<file path="src/rtl/bp_pkg.sv">
// ---------------------------------------------------------------------------
// bp_pkg
// Shared types and constants for the branch predictor slice: the BTB entry
// record, 2-bit counter encodings, field positions inside the PCpipe
// resolution bus and the fall-through alignment helper.
//
// Bit numbering note: the branch unit documents its buses MSB-first
// ([0:31], [0:65]). Everything here is declared descending ([31:0],
// [65:0]) so bit 0 of the documented layout is the MSB of our vectors.
// Numeric values are identical either way.
// ---------------------------------------------------------------------------
package bp_pkg;

    // 2-bit saturating counter states; the MSB is the taken prediction
    localparam logic [1:0] CTR_SNT = 2'b00;
    localparam logic [1:0] CTR_WNT = 2'b01;
    localparam logic [1:0] CTR_WT  = 2'b10;
    localparam logic [1:0] CTR_ST  = 2'b11;

    // PCpipe layout {target[31:0], taken, branchPc[31:0], mispredict}
    localparam int PCPIPE_W         = 66;
    localparam int PCPIPE_TARGET_HI = 65;
    localparam int PCPIPE_TARGET_LO = 34;
    localparam int PCPIPE_TAKEN     = 33;
    localparam int PCPIPE_BRPC_HI   = 32;
    localparam int PCPIPE_BRPC_LO   = 1;
    localparam int PCPIPE_MISP      = 0;

    // Fall-through is the next 8-byte aligned fetch group
    localparam logic [31:0] FT_MASK = 32'hFFFF_FFF8;

    // The tag holds the whole word address. The index bits inside it always
    // equal the entry's own index, so comparing all 30 bits is the same as
    // comparing only the upper tag bits, and the record stays independent
    // of the table size.
    typedef struct packed {
        logic        valid;
        logic [29:0] tag;
        logic [31:0] target;
        logic [1:0]  ctr;
    } btbEntry_t;

    function automatic logic [31:0] fallThrough(input logic [31:0] pc);
        return (pc + 32'd8) & FT_MASK;
    endfunction

endpackage

</file>
<file path="src/rtl/bp_sat_ctr.sv">
// ---------------------------------------------------------------------------
// bp_sat_ctr
// Combinational next-state function of a 2-bit saturating counter.
// Ports:
//   i_ctr     [1:0]  current counter value
//   i_taken          resolved direction
//   o_ctrNext [1:0]  counter after training (saturates at 00 / 11)
// ---------------------------------------------------------------------------
module bp_sat_ctr
    import bp_pkg::*;
(
    input  logic [1:0] i_ctr,
    input  logic       i_taken,
    output logic [1:0] o_ctrNext
);

    // Step toward the resolved direction, holding at either end
    always_comb begin
        o_ctrNext = i_ctr;
        if (i_taken) begin
            if (i_ctr != CTR_ST) begin
                o_ctrNext = i_ctr + 2'd1;
            end
        end else begin
            if (i_ctr != CTR_SNT) begin
                o_ctrNext = i_ctr - 2'd1;
            end
        end
    end

endmodule

</file>
<file path="src/rtl/branch_predictor.sv">
// ---------------------------------------------------------------------------
// branch_predictor
// Direct-mapped BTB with a 2-bit saturating counter per entry. Looks up the
// fetch PC and registers a prediction one cycle later; trains on the branch
// unit's PCpipe resolution bus and pulses a redirect on mispredict.
//
// Parameters:
//   ENTRIES  number of BTB entries (power of two, 4..256)
//   IDX_W    index width, derived from ENTRIES
// Ports:
//   clk, reset                    clock / async active-high reset
//   fetch_valid, fetch_pc         lookup request
//   predict_valid, predict,
//   predict_pc                    registered prediction for last lookup
//   resolve_valid, PCpipe         resolved branch {target,taken,pc,misp}
//   redirect, redirect_pc         one-cycle restart pulse and PC
//   stat_branches,
//   stat_mispredicts              event counters
// Build option:
//   BP_STATS_EN  when defined, the two stat outputs count resolved branches
//                and mispredicts; otherwise they are tied to zero.
// ---------------------------------------------------------------------------
module branch_predictor
    import bp_pkg::*;
#(
    parameter  int ENTRIES = 16,
    localparam int IDX_W   = $clog2(ENTRIES)
) (
    input  logic                clk,
    input  logic                reset,
    input  logic                fetch_valid,
    input  logic [31:0]         fetch_pc,
    output logic                predict_valid,
    output logic                predict,
    output logic [31:0]         predict_pc,
    input  logic                resolve_valid,
    input  logic [PCPIPE_W-1:0] PCpipe,
    output logic                redirect,
    output logic [31:0]         redirect_pc,
    output logic [31:0]         stat_branches,
    output logic [31:0]         stat_mispredicts
);

    btbEntry_t r_btb [ENTRIES];

    logic             r_predictValid;
    logic             r_predict;
    logic [31:0]      r_predictPc;
    logic             r_redirect;
    logic [31:0]      r_redirectPc;

    logic [IDX_W-1:0] w_fetchIdx;
    btbEntry_t        w_lookEntry;
    logic             w_lookTaken;

    logic [31:0]      w_resTarget;
    logic             w_resTaken;
    logic [31:0]      w_resPc;
    logic [IDX_W-1:0] w_resIdx;
    btbEntry_t        w_resEntry;
    logic             w_resHit;
    logic             w_mispredict;
    logic [1:0]       w_ctrNext;
    logic [1:0]       w_unusedResPcBits;

    // Lookup reads the table as it stands this cycle, so a same-cycle update
    // is not visible until the next lookup
    assign w_fetchIdx  = fetch_pc[IDX_W+1:2];
    assign w_lookEntry = r_btb[w_fetchIdx];
    assign w_lookTaken = w_lookEntry.valid && (w_lookEntry.tag == fetch_pc[31:2])
                         && w_lookEntry.ctr[1];

    assign w_resTarget       = PCpipe[PCPIPE_TARGET_HI:PCPIPE_TARGET_LO];
    assign w_resTaken        = PCpipe[PCPIPE_TAKEN];
    assign w_resPc           = PCpipe[PCPIPE_BRPC_HI:PCPIPE_BRPC_LO];
    assign w_resIdx          = w_resPc[IDX_W+1:2];
    assign w_resEntry        = r_btb[w_resIdx];
    assign w_resHit          = w_resEntry.valid && (w_resEntry.tag == w_resPc[31:2]);
    assign w_mispredict      = resolve_valid && PCpipe[PCPIPE_MISP];
    assign w_unusedResPcBits = w_resPc[1:0];

    bp_sat_ctr u_satCtr (
        .i_ctr     (w_resEntry.ctr),
        .i_taken   (w_resTaken),
        .o_ctrNext (w_ctrNext)
    );

    // Prediction and redirect registers. A lookup made in a mispredict
    // resolve cycle is on the wrong path, so its predict_valid is dropped.
    always_ff @(posedge clk or posedge reset) begin
        if (reset) begin
            r_predictValid <= 1'b0;
            r_predict      <= 1'b0;
            r_predictPc    <= '0;
            r_redirect     <= 1'b0;
            r_redirectPc   <= '0;
        end else begin
            r_predictValid <= fetch_valid && !w_mispredict;
            if (fetch_valid) begin
                r_predict   <= w_lookTaken;
                r_predictPc <= w_lookTaken ? w_lookEntry.target : fallThrough(fetch_pc);
            end
            r_redirect <= w_mispredict;
            if (w_mispredict) begin
                r_redirectPc <= w_resTarget;
            end
        end
    end

    // Table training: hits walk the counter, taken misses allocate as weak
    // taken, not-taken misses leave the table alone
    always_ff @(posedge clk or posedge reset) begin
        if (reset) begin
            for (int i = 0; i < ENTRIES; i++) begin
                r_btb[i] <= '{valid: 1'b0, tag: '0, target: '0, ctr: CTR_WNT};
            end
        end else if (resolve_valid) begin
            if (w_resHit) begin
                r_btb[w_resIdx].ctr <= w_ctrNext;
                if (w_resTaken) begin
                    r_btb[w_resIdx].target <= w_resTarget;
                end
            end else if (w_resTaken) begin
                r_btb[w_resIdx] <= '{valid: 1'b1, tag: w_resPc[31:2],
                                     target: w_resTarget, ctr: CTR_WT};
            end
        end
    end

    assign predict_valid = r_predictValid;
    assign predict       = r_predict;
    assign predict_pc    = r_predictPc;
    assign redirect      = r_redirect;
    assign redirect_pc   = r_redirectPc;

`ifdef BP_STATS_EN
    logic [31:0] r_statBranches;
    logic [31:0] r_statMispredicts;

    // Free-running event counters, wrapping naturally at 2^32
    always_ff @(posedge clk or posedge reset) begin
        if (reset) begin
            r_statBranches    <= '0;
            r_statMispredicts <= '0;
        end else if (resolve_valid) begin
            r_statBranches <= r_statBranches + 32'd1;
            if (PCpipe[PCPIPE_MISP]) begin
                r_statMispredicts <= r_statMispredicts + 32'd1;
            end
        end
    end

    assign stat_branches    = r_statBranches;
    assign stat_mispredicts = r_statMispredicts;
`else
    assign stat_branches    = '0;
    assign stat_mispredicts = '0;
`endif

endmodule

</file>
<file path="config.mk">
export PLATFORM = asap7
export DESIGN_NAME = branch_predictor
export DESIGN_NICKNAME = d
export VERILOG_FILES = /design/src/rtl/bp_pkg.sv /design/src/rtl/bp_sat_ctr.sv /design/src/rtl/branch_predictor.sv
export SDC_FILE = /design/constraint.sdc
export NUM_CORES = 2
export LEC_CHECK = 0
export BUFFER_PORTS_ARGS = -buffer_cell BUFx2_ASAP7_75t_R
export CORE_UTILIZATION = 39
export CORNER = TC
export CTS_CLUSTER_DIAMETER = 20
export DETAILED_ROUTE_END_ITERATION = 16
export HOLD_SLACK_MARGIN = 6.0
export MAX_ROUTING_LAYER = M5
export PLACE_DENSITY = 0.59
export SYNTH_ARGS = -nofsm -noshare
export SYNTH_HDL_FRONTEND = slang
export SYNTH_SLANG_ARGS = --single-unit
</file>
<file path="constraint.sdc">
# times in ps, capacitances in fF
create_clock -name clk -period 6470 [get_ports clk]
set_input_delay 647 -clock clk [delete_from_list [all_inputs] [get_ports clk]]
set_output_delay 647 -clock clk [all_outputs]
set_load 2 [all_outputs]
</file>
==> results.md <==
- Outcome: finished, violations left
- Failing checks: max-slew violations
- Fin area: about 990 µm²
- Final wirelength: ~30000 µm
- M3 Resource Use GR: just under 30%
- Fin. Hold Viols: 0
- Post-synthesis adder-cell area fraction: less than 1%
- Post-DP HPWL: between 15000 and 20000 µm
- Reg-to-reg endpoint: r_btb[370]
- Post-synth top area cell: DFFASRHQNx1
- Clock slew at reported path FFs: around 17 ps
- Period utilization: 24.8%
- Synth Warn #: 1
- Clk sinks: 1043
- Fraction of the mapped netlist area in compound gates: 25.2%
- Placed inst area: ~950 µm²
- #FFs+latches synth: 1043
- Die Area: about 0.0026 mm²
- Layout Utilization: between 40% and 50%
- Largest net degree at the start of global routing: 156
- Most instantiated cells after synthesis: AO21x1 (1097), DFFASRHQNx1 (1043), NOR2x1 (645)
- Worst vdd rail ir drop: roughly 400 µV
- Yosys top cell area share: 42.8%
- Cts bufs inserted: 60
- Number of remaining DRC errors: 0
- Die Wd: 50.7 µm
- Hold_buf cts: 0
- CP endpoint: r_btb[370]
- HP Class: reg -> reg
- Critical Path RT: 6542 ps
- Max FO, Critical Path: about 160
- Final worst setup slack: approximately 4900 ps
- First-pass detailed-route iteration total: 5
- R2R setup slack: ~5700 ps
- Worst-skew pair later-pin latency: ~110 ps
- Initial DRC Count: approximately 2200
- # port buffers: around 160
- Total negative slack: 0 ps
- Setup crit end kind: flip-flop
- Core Rows: between 150 and 200
- First-pass GRT wire length: 41800 µm
- Post-Syn Area: around 920 µm²
- Syn Area/Cell: around 0.13 µm²
- Unrepaired setup endpoints after global routing: no
- Worst slew pin tran: roughly 370 ps
- Share of layout cells above drive strength 1: 19.3%
- Initial Utilization: approximately 40%
- Setup crit start: PCpipe[4]
- Simple-gate share of the synthesized area: 22.3%
- Core footprint: approximately 0.0023 mm²
- Syn-to-layout area delta: 7.06%
- Fin cells: just over 8000
- Via count: just over 70000
- Post-synthesis sequential area ratio: 42.8%
- Post-CTS Setup Repair Bufs: 0
- Routed len/inst: approximately 3.7 µm
- Vias in the first global route: 60158
- Gpl congestion: between 0.6 and 0.7
- Fmax: 623 MHz
- Largest family of logic cells by synthesized area: compound AO/OA/AOI/OAI gates
- # resized after CTS: 0
- Final clock skew: approximately 17 ps
- Max transition margin: -16.4%
- Cell count after placement: roughly 8000
- Largest cells by area after synthesis: DFFASRHQNx1 (43%), AO21x1 (10%), NOR2x1 (6.1%)
- Fillers: between 10000 and 15000
- R2R cell count: 12
- Vias per cell: between 8 and 9
- Post-synthesis async set-or-reset flop share: 100%
- Routed Antenna Nets: 0
- H-tree depth: 2
- Setup crit start kind: primary input
- GRT M2 Usage: a little under a third
- GRT M4 Usage: under 10%
- Xor and xnor area share after synthesis: 0.799%
- Slew Limit Fails: between 50 and 60
- Final setup viols: 0
- CP Class: in -> reg
- Top FF cell, synth: DFFASRHQNx1
- Place WS: slightly below 5000 ps
- Pleak: ~650 nW
- Pwr per Cell Area: approximately 600 mW/mm²
- Total gr overflow: 0
- Most frequent cell after synthesis: AO21x1
- Minimum clock period: 1606 ps
- Netlist cell types: 50
- Die height: 50.7 µm
- Clock Root Buffer: BUFx16f
- IO Pins: between 200 and 250
- Arrival time worst endpoint: around 1700 ps
- Final net count: 7750
- Reg-to-reg startpoint: r_btb[567]
- GRT busiest layer: M2
- Max Buffers Root-to-Sink: 3
- Diodes inserted: 0
- GR Util All Layers: between 15 and 20%
- Max_cap viols: 0
- CTS tree: done
- Post-synthesis cell count: approximately 6900
## worst max-delay path, stage by stage
cell and delay [ps]:
BUFx8 31, BUFx10 47, BUFx3 96, BUFx6f 67
AND2x2 48, AO21x1 25, OA33x2 43, AND5x1 40
OR4x1 43, OR4x1 43, OR4x1 37, OR4x1 45
BUFx6f 42, BUFx6f 79, AND3x1 58, AOI21x1 14
## metrics by stage
step / total power [W] / hold slack (ps)
6_report: 0.000589 / 60.8
5_1_grt: 0.000604 / 61.3
4_1_cts: 0.000587 / 60.0
3_5_place_dp: 0.000407 / 59.5
3_3_place_gp: 0.000406 / 59.4
2_1_floorplan: 0.000396 / 56.9
## state kept, by name (all words and copies together), names as in the netlist
| name | count |
|---|---|
| r_btb | 976 |
| predict_pc | 32 |
| redirect_pc | 32 |
| predict | 1 |
| predict_valid | 1 |
| redirect | 1 |
## area by class of cell
type | instances | area (µm²) | share of cell area (%)
Tie cell | 1107 | 48.4 | 4.90
Tap cell | 448 | 13.1 | 1.32
Timing Repair Buffer | 271 | 24.3 | 2.46
Multi-Input combinational cell | 4557 | 446 | 45.1
Inverter | 608 | 26.8 | 2.71
Sequential cell | 1043 | 395 | 40.0
Clock inverter | 22 | 3.94 | 0.398
Clock buffer | 91 | 30.4 | 3.08
## power by group
group / total (W) / internal (W) / leakage (nW) / switching (W)
logic: 0.000157 / 0.0000783 / 416 / 0.0000779
clock network: 0.000182 / 0.000107 / 52.1 / 0.0000754
registers: 0.000250 / 0.000219 / 187 / 0.0000306
total: 0.000589 / 0.000404 / 655 / 0.000184
## per-layer routing
metal / part of all wire, % / wire length (µm)
M6: 0 / 0
M3: 50 / 15200
M4: 13 / 3870
M2: 34 / 10300
M5: 2.5 / 756
M7: 0 / 0
## worst min path at each step
| stage | from | to | slack (ps) | depth (start not counted) |
|---|---|---|---|---|
| finish | r_btb[1039] | r_btb[1039] | 61 | 1 |
| global route | r_btb[1039] | r_btb[1039] | 61 | 1 |
| CTS | r_btb[751] | r_btb[751] | 60 | 1 |
| detailed placement | r_btb[1039] | r_btb[1039] | 59 | 1 |
| global placement | r_btb[686] | r_btb[686] | 59 | 1 |
| floorplan | r_btb[686] | r_btb[686] | 57 | 1 |
## logic make-up after synthesis
family,Yosys count
adders and majority gates,2
AOI/OAI and AO/OA,2215
DFF,1043
other,2
and+or+nand+nor,2294
xor gates and xnor gates,46
buffers and inverters,1314
## cells in the final DEF, fill, tap and decap left out, types with 19 or more instances in the layout
master and instances:
OA21x2 229, BUFx10 20, NAND2x1 581, NOR3x1 27, BUFx3 81, OA211x2 478
XNOR2x2 33, AO32x1 19, TIEHIx1 1043, BUFx2 169, AND3x1 515, INVx1 599
AND4x1 30, OAI21x1 45, OR2x2 99, BUFx6f 19, DFFASRHQNx1 1043, AND2x2 162
OAI22x1 25, AO221x1 40, BUFx24 57, TIELOx1 64, OR3x1 101, AO21x1 1096
AOI211x1 27, NOR2x1 645, AOI21x1 156, OR4x1 87
Power figures use the tool's default switching activity.
